<file path="config.mk">
export PLATFORM = ihp-sg13g2
export DESIGN_NAME = booth_div_32_16
export DESIGN_NICKNAME = d
export VERILOG_FILES = /design/src/rtl/booth_div_32_16_pkg.sv /design/src/rtl/inv_converter_16.sv /design/src/rtl/booth_div_32_16.sv
export SDC_FILE = /design/constraint.sdc
export NUM_CORES = 1
export LEC_CHECK = 0
export ABC_AREA = 1
export BUFFER_PORTS_ARGS = -buffer_cell sg13g2_buf_1
export CAP_MARGIN = 20
export CORE_MARGIN = 18
export CORE_UTILIZATION = 39
export CTS_CLUSTER_DIAMETER = 100
export CTS_CLUSTER_SIZE = 8
export DETAILED_ROUTE_END_ITERATION = 12
export MAX_ROUTING_LAYER = Metal4
export SETUP_SLACK_MARGIN = 0.2
export SKIP_LAST_GASP = 1
export SYNTH_ARGS = -nofsm -noshare
export SYNTH_HDL_FRONTEND = slang
export SYNTH_SLANG_ARGS = --single-unit
</file>
<file path="constraint.sdc">
create_clock -name sys_clk -period 1.85 [get_ports sys_clk]
set_input_delay 0.0925 -clock sys_clk [delete_from_list [all_inputs] [get_ports sys_clk]]
set_output_delay 0.0925 -clock sys_clk [all_outputs]
set_load 0.01 [all_outputs]
</file>
<file path="src/rtl/booth_div_32_16_pkg.sv">
// Shared types and constants for the 32/16 signed restoring divider.
package booth_div_32_16_pkg;

    localparam int DW    = 16;
    localparam int NW    = 2 * DW;
    localparam int ITERS = NW;

    localparam logic [DW-1:0] QMAX = 16'h7FFF;
    localparam logic [DW-1:0] QMIN = 16'h8000;

    typedef enum logic [1:0] {
        IDLE = 2'd0,
        CALC = 2'd1,
        SIGN = 2'd2,
        ZERO = 2'd3
    } state_e;

endpackage

</file>
<file path="src/rtl/inv_converter_16.sv">
// 16-bit conditional two's-complement negation, shared with the multiplier datapath.
module inv_converter_16
    import booth_div_32_16_pkg::*;
(
    input  logic [DW-1:0] a_i,
    input  logic          neg_i,
    output logic [DW-1:0] y_o
);

    assign y_o = neg_i ? (~a_i + 1'b1) : a_i;

endmodule

</file>
<file path="src/rtl/booth_div_32_16.sv">
// Iterative signed divider: magnitudes through 32 restoring steps, then sign fix-up.
module booth_div_32_16
    import booth_div_32_16_pkg::*;
(
    input  logic          sys_clk,
    input  logic          sys_rst,
    input  logic          valid_i,
    output logic          ready_o,
    input  logic [31:0]   dividend_i,
    input  logic [15:0]   divisor_i,
    output logic          valid_o,
    output logic [15:0]   quot_o,
    output logic [15:0]   rem_o,
    output logic          ovf_o,
    output logic          dz_o
);

    state_e        state_q, state_d;
    logic          dvd_neg_q, dvd_neg_d;
    logic          dsr_neg_q, dsr_neg_d;
    logic [NW-1:0] acc_q, acc_d;
    logic [DW-1:0] dsr_q, dsr_d;
    logic [DW:0]   prem_q, prem_d;
    logic [4:0]    cnt_q, cnt_d;
    logic          valid_q, valid_d;
    logic [DW-1:0] quot_q, quot_d;
    logic [DW-1:0] rem_q, rem_d;
    logic          ovf_q, ovf_d;
    logic          dz_q, dz_d;

    logic [NW-1:0] dvd_abs;
    logic [DW+1:0] trial;
    logic [DW+2:0] diff;
    logic          q_neg;
    logic          q_ovf;
    logic [DW-1:0] cv0_a, cv0_y, cv1_y;
    logic          cv0_neg;

    // Converter 0 takes |divisor| on acceptance and fixes the remainder sign in SIGN.
    assign cv0_a   = (state_q == SIGN) ? prem_q[DW-1:0] : divisor_i;
    assign cv0_neg = (state_q == SIGN) ? dvd_neg_q      : divisor_i[DW-1];

    inv_converter_16 u_cv_shared (.a_i(cv0_a), .neg_i(cv0_neg), .y_o(cv0_y));
    inv_converter_16 u_cv_quot   (.a_i(acc_q[DW-1:0]), .neg_i(q_neg), .y_o(cv1_y));

    assign dvd_abs = dividend_i[NW-1] ? (~dividend_i + 1'b1) : dividend_i;
    // acc_q starts as the dividend magnitude and fills with quotient bits from the LSB.
    assign trial   = {prem_q, acc_q[NW-1]};
    assign diff    = {1'b0, trial} - {3'b000, dsr_q};
    assign q_neg   = dvd_neg_q ^ dsr_neg_q;
    assign q_ovf   = q_neg ? (acc_q > 32'd32768) : (acc_q > 32'd32767);

    always_comb begin
        state_d   = state_q;
        dvd_neg_d = dvd_neg_q;
        dsr_neg_d = dsr_neg_q;
        acc_d     = acc_q;
        dsr_d     = dsr_q;
        prem_d    = prem_q;
        cnt_d     = cnt_q;
        valid_d   = 1'b0;
        quot_d    = quot_q;
        rem_d     = rem_q;
        ovf_d     = ovf_q;
        dz_d      = dz_q;
        case (state_q)
            IDLE: begin
                if (valid_i) begin
                    dvd_neg_d = dividend_i[NW-1];
                    dsr_neg_d = divisor_i[DW-1];
                    acc_d     = dvd_abs;
                    dsr_d     = cv0_y;
                    prem_d    = '0;
                    cnt_d     = '0;
                    state_d   = (divisor_i == '0) ? ZERO : CALC;
                end
            end
            CALC: begin
                cnt_d = cnt_q + 5'd1;
                if (!diff[DW+2]) begin
                    prem_d = diff[DW:0];
                    acc_d  = {acc_q[NW-2:0], 1'b1};
                end else begin
                    prem_d = trial[DW:0];
                    acc_d  = {acc_q[NW-2:0], 1'b0};
                end
                if (cnt_q == 5'(ITERS - 1)) state_d = SIGN;
            end
            SIGN: begin
                valid_d = 1'b1;
                dz_d    = 1'b0;
                ovf_d   = q_ovf;
                quot_d  = q_ovf ? (q_neg ? QMIN : QMAX) : cv1_y;
                rem_d   = cv0_y;
                state_d = IDLE;
            end
            ZERO: begin
                valid_d = 1'b1;
                dz_d    = 1'b1;
                ovf_d   = 1'b0;
                quot_d  = '0;
                rem_d   = '0;
                state_d = IDLE;
            end
            default: state_d = IDLE;
        endcase
    end

    always_ff @(posedge sys_clk) begin
        if (sys_rst) begin
            state_q   <= IDLE;
            dvd_neg_q <= 1'b0;
            dsr_neg_q <= 1'b0;
            acc_q     <= '0;
            dsr_q     <= '0;
            prem_q    <= '0;
            cnt_q     <= '0;
            valid_q   <= 1'b0;
            quot_q    <= '0;
            rem_q     <= '0;
            ovf_q     <= 1'b0;
            dz_q      <= 1'b0;
        end else begin
            state_q   <= state_d;
            dvd_neg_q <= dvd_neg_d;
            dsr_neg_q <= dsr_neg_d;
            acc_q     <= acc_d;
            dsr_q     <= dsr_d;
            prem_q    <= prem_d;
            cnt_q     <= cnt_d;
            valid_q   <= valid_d;
            quot_q    <= quot_d;
            rem_q     <= rem_d;
            ovf_q     <= ovf_d;
            dz_q      <= dz_d;
        end
    end

    assign ready_o = (state_q == IDLE);
    assign valid_o = valid_q;
    assign quot_o  = quot_q;
    assign rem_o   = rem_q;
    assign ovf_o   = ovf_q;
    assign dz_o    = dz_q;

endmodule

</file>
==> results of run 1 <==
[where the power goes]
| part | switching, mW | internal, mW |
|---|---|---|
| combinational | 2.45 | 2.45 |
| sequential | 0.178 | 3.59 |
| clock | 0.713 | 1.37 |
| total | 3.34 | 7.41 |
[how the worst max path moves through the flow]
stage	from	to	slack (ps)	cells past startpoint
after floorplan	state_q[1]$_SDFFE_PP0P_	rem_o[15]$_SDFFE_PP0P_	-40	20
after global placement	dividend_i[0]	acc_q[28]$_SDFFE_PP0P_	-210	20
after detailed placement	dividend_i[0]	acc_q[27]$_SDFFE_PP0P_	-240	20
after CTS	state_q[1]$_SDFFE_PP0P_	dsr_q[13]$_SDFFE_PP0P_	-120	18
after global routing	dsr_q[1]$_SDFFE_PP0P_	prem_q[6]$_SDFFE_PP0P_	-510	28
final	acc_q[1]$_SDFFE_PP0P_	quot_o[6]$_SDFFE_PP0P_	-360	25
[worst reg2reg max path: stages (launching register included)]
cell and delay [ps]:
dfrbpq_2 190, inv_4 30, nand3_1 130, nand2b_2 170
nor2_2 80, inv_2 40, nor2_2 60, buf_1 80
buf_2 80, buf_1 60, buf_1 70, buf_1 60
buf_1 60, buf_1 60, buf_1 60, buf_1 70
buf_2 80, buf_1 80, buf_1 80, buf_1 80
buf_1 60, buf_2 70, nor2_2 40, xor2_1 110
o21ai_1 100, a21oi_1 70
[state kept, by name (all words and copies together) (netlist names)]
signal / count
prem_q: 17
state_q: 2
rem_o: 16
cnt_q: 5
quot_o: 16
dsr_neg_q: 1
acc_q: 32
dvd_neg_q: 1
dsr_q: 16
dz_o: 1
ovf_o: 1
valid_o: 1
[cell usage in the layout, fill, tap and decap left out, types with 33 or more instances in the layout]
master	instances
a21oi_1	116
nand2_1	170
nand2_2	38
buf_1	462
o21ai_1	130
xnor2_1	36
a21oi_2	33
dfrbpq_1	102
buf_2	42
inv_1	81
tiehi	109
nor2_1	42
[layer usage]
metal	GRT usage, %	part of all wire (%)	wire length, um	vias up
Metal4	0.988	6.8	2280	0
Metal1	-	-	-	4365
Metal5	-	0	0	-
Metal2	23.0	52	17600	3783
Metal3	13.6	41	13800	367
[timing repair]
action                     4_1_cts  5_1_grt
setup endpoints to repair       59       80
gates cloned                     0        0
setup buffers                  206       29
pin swaps                       25       62
resized for setup               42       89
[cell families after synthesis]
family | Yosys count | share of synthesized area (%)
other | 1 | 0.0560
XOR/XNOR | 45 | 5.04
flip-flops | 109 | 41.2
buffers and inverters | 149 | 8.92
AO/OA/AOI/OAI | 295 | 21.1
AND/OR/NAND/NOR | 380 | 23.7
[area by class of cell]
cell class                      instances  area (sq um)
Fill cell                            1826         13900
Clock inverter                          3          16.3
Clock buffer                           28           829
Sequential cell                       109          5350
Timing Repair Buffer                  508          4060
Inverter                               90           526
Tie cell                              109           791
Multi-Input combinational cell        720          6830
==> metrics.txt, run 1 <==
CP Max Fanout=2; Post-DP HPWL=roughly 23000 um; Critical R2R Capture=quot_o[6]$_SDFFE_PP0P_; Initial Utilization=40.1%; count of cell types in the netlist=32; Hold EP=acc_q[20]$_SDFFE_PP0P_; pwr dens=584 nW/um^2; clock sinks=109; CP max-delay cell=dfrbpq_2; layout cell share with drive strength beyond 1=12.8%; clk slew on worst S/H paths=30 ps; WHS=13.2 ps; Tap Count=0; final instance area=about 18000 sq um; core area=32300 sq um; class of the worst hold path=input pin to flop; max-fanout violation count=1; Max VDD drop=21.9 mV; WP data required=2030 ps; fin. max-slew vios=0; setup slack after placement=-241 ps; FMAX=453 MHz; Layout Nets=~1600; vias=8515; Final Hold Viols=0; status=finished with violations; port bufs=86; Post-CTS Hold Buffers=0; vias in the first global route=8243; global route overflow=0; top post-synthesis cells by area=dfrbpq_1 41%, nand2_1 11%, a21oi_1 10%; setup tns final=-17850 ps; RSZ-0062 raised after global routing=true; Setup crit end kind=flop; crit path buf inv count=17; n_diodes=0; ys flop type=dfrbpq_1; Slew @ Worst Pin=approximately 300 ps; crit path DAT=2390 ps; Area growth, synth to finish=42.1%; Yosys reg bits=109; Leak=964 nW; cell taking the most area after synthesis=dfrbpq_1; Final GP Congestion=0.668; Post-Route WL=between 30000 and 40000 um; Period minus WS final=about 2200 ps; CP peak stage delay=190 ps; post-synth top area share=around 41%; placed standard-cell area=15300 sq um; CTS tree=built; Startpoint Class=flop; Post-synth top cells=205 x nand2_1, 147 x a21oi_1, 130 x o21ai_1, 109 x dfrbpq_1, 89 x inv_1; final setup margin=-356 ps; Clock Path Buffers=2; total power=10.7 mW; placed insts=1301; CP dominant cell by count=buf_1; antenna violations before repair=0; io pins=87; reg2reg path depth=25; # H-tree levels=4; CP Class=flop to flop; Detailed Route Iter0 Violations=565; final worst path period share=119%; failing checks=max-fanout violations, negative setup slack; r2r setup slk=-360 ps; worst skew pair latency=310 ps; Finished Layout Cells=1567; cell with the most instances after synthesis=nand2_1; Mean Syn Cell Area=13.2 sq um; Seq/Total Area, Yosys=41.2%; DRC viols=0; Crit path max-delay family=buffers and inverters; first-pass GRT wire length=between 50000 and 60000 um; total die area=47600 sq um; fin util=57.0%; die width=218 um; Setup Skew=roughly 13 ps; Total GRT Usage=roughly 13%; warnings from Yosys=1; Cells on Worst Hold Path=2; pin count of the biggest net entering global routing=17; post-DR vias/cell=5.43; cell area after synthesis=about 13000 sq um; WL/cell=21.5 um; Finish-stage setup viols=73; cts bufs inserted=17; Slew HR=roughly nine tenths; root buffer cell=buf_8; # rows=47; R2R Path Start=acc_q[1]$_SDFFE_PP0P_; drt first pass iters=5; hold path start=sys_rst; Final ANT Viol Nets=0; max cap viols=0; Post-Syn Instances=979; die height=around 220 um
Power figures use the tool's default switching activity.
==> inputs of run 2 (changes only) <==
Settings changed: CORE_ASPECT_RATIO from default to 0.9.
==> metrics.txt, run 2 (synthesized netlist as in run 1, its figures left out) <==
n_diodes=0 (unchanged); clock sinks=109 (unchanged); total power=10.7 mW (-0.80%); WP data required=2020 ps (about the same); Slew @ Worst Pin=255 ps (-43.4 ps); Post-DP HPWL=22700 um (+0.99%); Total GRT Usage=11.6% (-0.96 points); Setup crit end kind=flop; Layout Nets=1552 (-3.4%); CP dominant cell by count=nor2_2; FMAX=458 MHz (+1.0%); Period minus WS final=2180 ps (-21.8 ps); fin util=55.2% (-1.8 points); Leak=1000 nW (+3.8%); root buffer cell=buf_8; RSZ-0062 raised after global routing=true; gr busiest metal=Metal2; cts bufs inserted=17 (unchanged); die height=209 um (-4.3%); placed insts=1300 (-0.077%); Final ANT Viol Nets=0 (unchanged); Max VDD drop=28.9 mV (+32%); WL/cell=21.0 um (-2.5%); core area=32600 sq um (+0.80%); global route overflow=0 (unchanged); max FFs per register=32 (unchanged); Final Hold Viols=0 (unchanged); total die area=47700 sq um (about the same); Initial Utilization=39.8% (-0.32 points); CP Class=flop to flop; clk slew on worst S/H paths=30 ps (about the same); io pins=87 (unchanged); Detailed Route Iter0 Violations=475 (-16%); vias in the first global route=7904 (-4.1%); worst skew pair latency=310 ps (about the same); Metal4 usage=0.368% (-0.62 points); final worst path period share=118% (-1.2 points); top flop regs=acc_q (32), prem_q (17); CTS tree=built; pwr dens=593 nW/um^2 (+1.6%); fin. max-slew vios=0 (unchanged); Top reg by flops=acc_q; register area=5350 sq um (about the same); commonest non-fill, non-tap cell in the layout=buf_1; worst path cell trace=inv_8 > nor2_2 > buf_2 > o21ai_1 > nor2_2 > nand3_1 > nand2b_2 > nor2_2 > and2_1 > nand3_1 > nand2b_1 > nor2_2 > nand3_1 > nor2b_2 > a21oi_2 > nand3b_1 > nand2_1 > buf_1 > nand2_2 > o21ai_1; Area growth, synth to finish=38.7%; layout cell share with drive strength beyond 1=11.6% (-1.2 points); antenna violations before repair=0 (unchanged); # rows=45 (-4.3%); fill count=1894 (+3.7%); Tap Count=0 (unchanged); vias=8058 (-5.4%); Clock Path Buffers=2 (unchanged); commonest cells after routing, fill and taps aside=423 x buf_1, 171 x nand2_1, 130 x o21ai_1; Setup Skew=13.0 ps (+0.421 ps); DRC viols=0 (unchanged); Slew HR=89.8% (+1.7 points); Post-CTS Hold Buffers=0 (unchanged); CP peak stage delay=220 ps (+30 ps); class of the worst hold path=input pin to flop; status=finished with violations; drt first pass iters=4 (-1); Post-Route WL=31700 um (-5.9%); Metal2 Use GR=19.9% (-3.0 points); Final GP Congestion=0.613 (-8.3%); port bufs=86 (unchanged); failing checks=max-fanout violations, negative setup slack; pin count of the biggest net entering global routing=17 (unchanged); # H-tree levels=4 (unchanged); die width=228 um (+4.5%); max cap viols=0 (unchanged); crit path DAT=2360 ps (-30 ps); Finish-stage setup viols=59 (-19%); Startpoint Class=flop; max-fanout violation count=1 (unchanged); Finished Layout Cells=1513 (-3.4%); final setup margin=-335 ps (+21.8 ps); CP Max Fanout=5 (+3); global-route Metal3 utilization=14.1% (+0.47 points); CP max-delay cell=dfrbpq_2; post-DR vias/cell=5.33 (-2.0%); first-pass GRT wire length=48200 um (-6.6%); area of the multi-input gates=6790 sq um (-0.58%)
==> run 2: power breakdown <==
part | switching [mW] | internal, mW
clock network | 0.707 | 1.37
logic | 2.33 | 2.49
registers | 0.178 | 3.59
total | 3.21 | 7.45
==> run 2: worst max-delay path: cells and delay by family, from the launching register on <==
kind | cells | cell delay [ps]
compound gates | 3 | 210
buf+inv | 3 | 230
flops | 1 | 220
simple gates | 14 | 1390
==> run 2: layout make-up <==
type                    instances  area share [%]
repair buffers                454            20.4
flip-flops and latches        109            29.8
inverters                      90            2.89
clock buffers                  28            4.61
clock inverters                 3          0.0909
multi-input cells             720            37.8
tie cells                     109            4.40
==> run 2: per-layer routing <==
| metal | up-vias | wire length (um) |
|---|---|---|
| Metal1 | 4247 | - |
| Metal2 | 3568 | 16000 |
| Metal3 | 243 | 14300 |
| Metal4 | 0 | 1490 |
| Metal5 | - | 0 |
==> run 2: path summary, 6_finish.rpt <==
kind	startpoint	to	slack, ps	depth (start not counted)
max	state_q[1]$_SDFFE_PP0P_	dsr_q[15]$_SDFFE_PP0P_	-330	20
min reg2reg	cnt_q[4]$_SDFFE_PP0P_	cnt_q[4]$_SDFFE_PP0P_	300	2
min	valid_i	state_q[1]$_SDFFE_PP0P_	40	3
max reg2reg	state_q[1]$_SDFFE_PP0P_	dsr_q[15]$_SDFFE_PP0P_	-330	20
==> run 2: metrics by stage <==
step / worst slack [ps] / instance area, sq um / hold WS, ps / TNS (ps)
4_1_cts: -151 / 17400 / 27.9 / -3790
3_3_place_gp: -179 / 15300 / 282 / -6180
6_report: -335 / 18000 / 41.0 / -10320
2_1_floorplan: -35.5 / 13900 / 192 / -74.3
5_1_grt: -530 / 18000 / 1.95 / -22950
3_5_place_dp: -246 / 15300 / 285 / -7980
==> run 2: timing repair <==
| action | 4_1_cts | 5_1_grt |
|---|---|---|
| endpoints found under the setup margin | 65 | 84 |
| gates resized for setup | 47 | 57 |
| pin swaps | 27 | 53 |
| setup buffers | 143 | 39 |
==> inputs of run 3 (changes only) <==
Settings changed: CORE_UTILIZATION 39 to 50, PLACE_DENSITY from default to 0.74.
==> metrics.txt, run 3 (synthesized netlist as in run 1, its figures left out) <==
Clock Path Buffers=2 (unchanged); Slew HR=87.0% (-2.8 points); root buffer cell=buf_8; CP peak stage delay=180 ps (-40 ps); drt first pass iters=5 (+1); R2R Path Start=dsr_q[0]$_SDFFE_PP0P_; Critical R2R Capture=prem_q[12]$_SDFFE_PP0P_; Initial Utilization=50.7% (+11 points); Final ANT Viol Nets=0 (unchanged); pwr dens=608 nW/um^2 (+2.5%); Hold EP=prem_q[0]$_SDFFE_PP0P_; die width=206 um (-9.8%); Post-Route WL=35700 um (+13%); Area growth, synth to finish=43.2%; WL/cell=22.8 um (+8.7%); fin. max-slew vios=0 (unchanged); Setup crit end kind=flop; post-DR vias/cell=5.79 (+8.7%); Detailed Route Iter0 Violations=856 (+80%); worst skew pair latency=320 ps (about the same); hold path start=sys_rst; class of the worst hold path=input pin to flop; pin count of the biggest net entering global routing=17 (unchanged); Total GRT Usage=15.3% (+3.7 points); Finished Layout Cells=1568 (+3.6%); final worst path period share=126% (+7.6 points); total die area=38800 sq um (-19%); max FFs per register=32 (unchanged); CP Max Fanout=2 (-3); Final GP Congestion=0.595 (-2.8%); crit path DAT=2500 ps (+140 ps); RSZ-0062 raised after global routing=true; Layout Nets=1607 (+3.5%); Top reg by flops=acc_q; DRC viols=0 (unchanged); Tap Count=0 (unchanged); max cap viols=0 (unchanged); WP data required=2030 ps (about the same); fill count=1085 (-43%); vias=9075 (+13%); total power=11.3 mW (+5.9%); die height=189 um (-9.7%); FMAX=430 MHz (-6.0%); Setup Skew=20.9 ps (+7.92 ps); Max VDD drop=29.8 mV (+3.2%); placed insts=1301 (+0.077%); antenna violations before repair=0 (unchanged); Post-DP HPWL=21300 um (-6.3%); CP max-delay cell=dfrbpq_2; Finish-stage setup viols=61 (+3.4%); status=finished with violations; cts bufs inserted=17 (unchanged); fin util=72.6% (+17 points); # rows=40 (-11%); io pins=87 (unchanged); Slew @ Worst Pin=326 ps (+70.6 ps); clk slew on worst S/H paths=30 ps (about the same); failing checks=max-fanout violations, negative setup slack; port bufs=86 (unchanged); CP Class=flop to flop; final setup margin=-475 ps (-140 ps); # H-tree levels=4 (unchanged); core area=25500 sq um (-22%); global route overflow=0 (unchanged); n_diodes=0 (unchanged); Cells on Worst Hold Path=2 (-1); Final Hold Viols=0 (unchanged); CTS tree=built; WHS=48.8 ps (+7.79 ps); top flop regs=acc_q (32), prem_q (17); vias in the first global route=8384 (+6.1%); reg2reg path depth=27 (+35%); first-pass GRT wire length=51300 um (+6.4%); layout cell share with drive strength beyond 1=12.9% (+1.4 points); crit path buf inv count=8 (+5); clock sinks=109 (unchanged); Leak=580 nW (-42%); commonest non-fill, non-tap cell in the layout=buf_1; commonest cells after routing, fill and taps aside=468 x buf_1, 165 x nand2_1, 130 x o21ai_1; max-fanout violation count=1 (unchanged); r2r setup slk=-470 ps (-140 ps); Period minus WS final=2320 ps (+140 ps); Crit path max-delay family=simple AND/OR/NAND/NOR gates; Startpoint Class=flop
==> run 3: report_power, final <==
part,switching [mW],internal (mW),total [mW]
clock network,0.731,1.37,2.10
registers,0.196,3.59,3.78
logic,2.72,2.69,5.40
==> run 3: area by class of cell <==
class | instances | area (sq um) | share of cell area [%]
Multi-Input combinational cell | 720 | 6840 | 36.9
Sequential cell | 109 | 5350 | 28.9
Timing Repair Buffer | 509 | 4190 | 22.6
Clock buffer | 28 | 829 | 4.47
Tie cell | 109 | 791 | 4.26
Inverter | 90 | 535 | 2.88
Clock inverter | 3 | 16.3 | 0.0880
==> run 3: how the worst max path moves through the flow <==
stage,endpoint,slack [ps],cells past startpoint,startpoint
after CTS,prem_q[15]$_SDFFE_PP0P_,-160,24,dsr_q[0]$_SDFFE_PP0P_
after global placement,acc_q[27]$_SDFFE_PP0P_,-230,21,dividend_i[1]
after detailed placement,acc_q[27]$_SDFFE_PP0P_,-270,21,dividend_i[0]
final,prem_q[12]$_SDFFE_PP0P_,-470,27,dsr_q[0]$_SDFFE_PP0P_
after floorplan,rem_o[15]$_SDFFE_PP0P_,-40,20,state_q[1]$_SDFFE_PP0P_
after global routing,prem_q[12]$_SDFFE_PP0P_,-630,27,dsr_q[0]$_SDFFE_PP0P_
==> run 3: repair_timing <==
action | 4_1_cts | 5_1_grt
setup buffers | 192 | 43
resized for setup | 49 | 92
setup endpoints to repair | 67 | 85
endpoints found under the hold margin | 1 | 0
hold buffers | 1 | 0
pin swaps | 29 | 64
==> run 3: per-stage QoR <==
stage | area [sq um] | setup WS, ps | TNS (ps)
5_1_grt | 18600 | -631 | -28880
4_1_cts | 17800 | -157 | -3740
6_report | 18600 | -475 | -18800
3_3_place_gp | 15300 | -229 | -3860
3_5_place_dp | 15300 | -274 | -7910
2_1_floorplan | 13900 | -35.5 | -74.3
==> run 3: layer usage <==
metal	GRT usage [%]	vias up	wire length, um
Metal5	-	-	0
Metal4	0.863	0	3480
Metal1	-	4368	-
Metal2	27.8	4108	17200
Metal3	16.9	599	15000
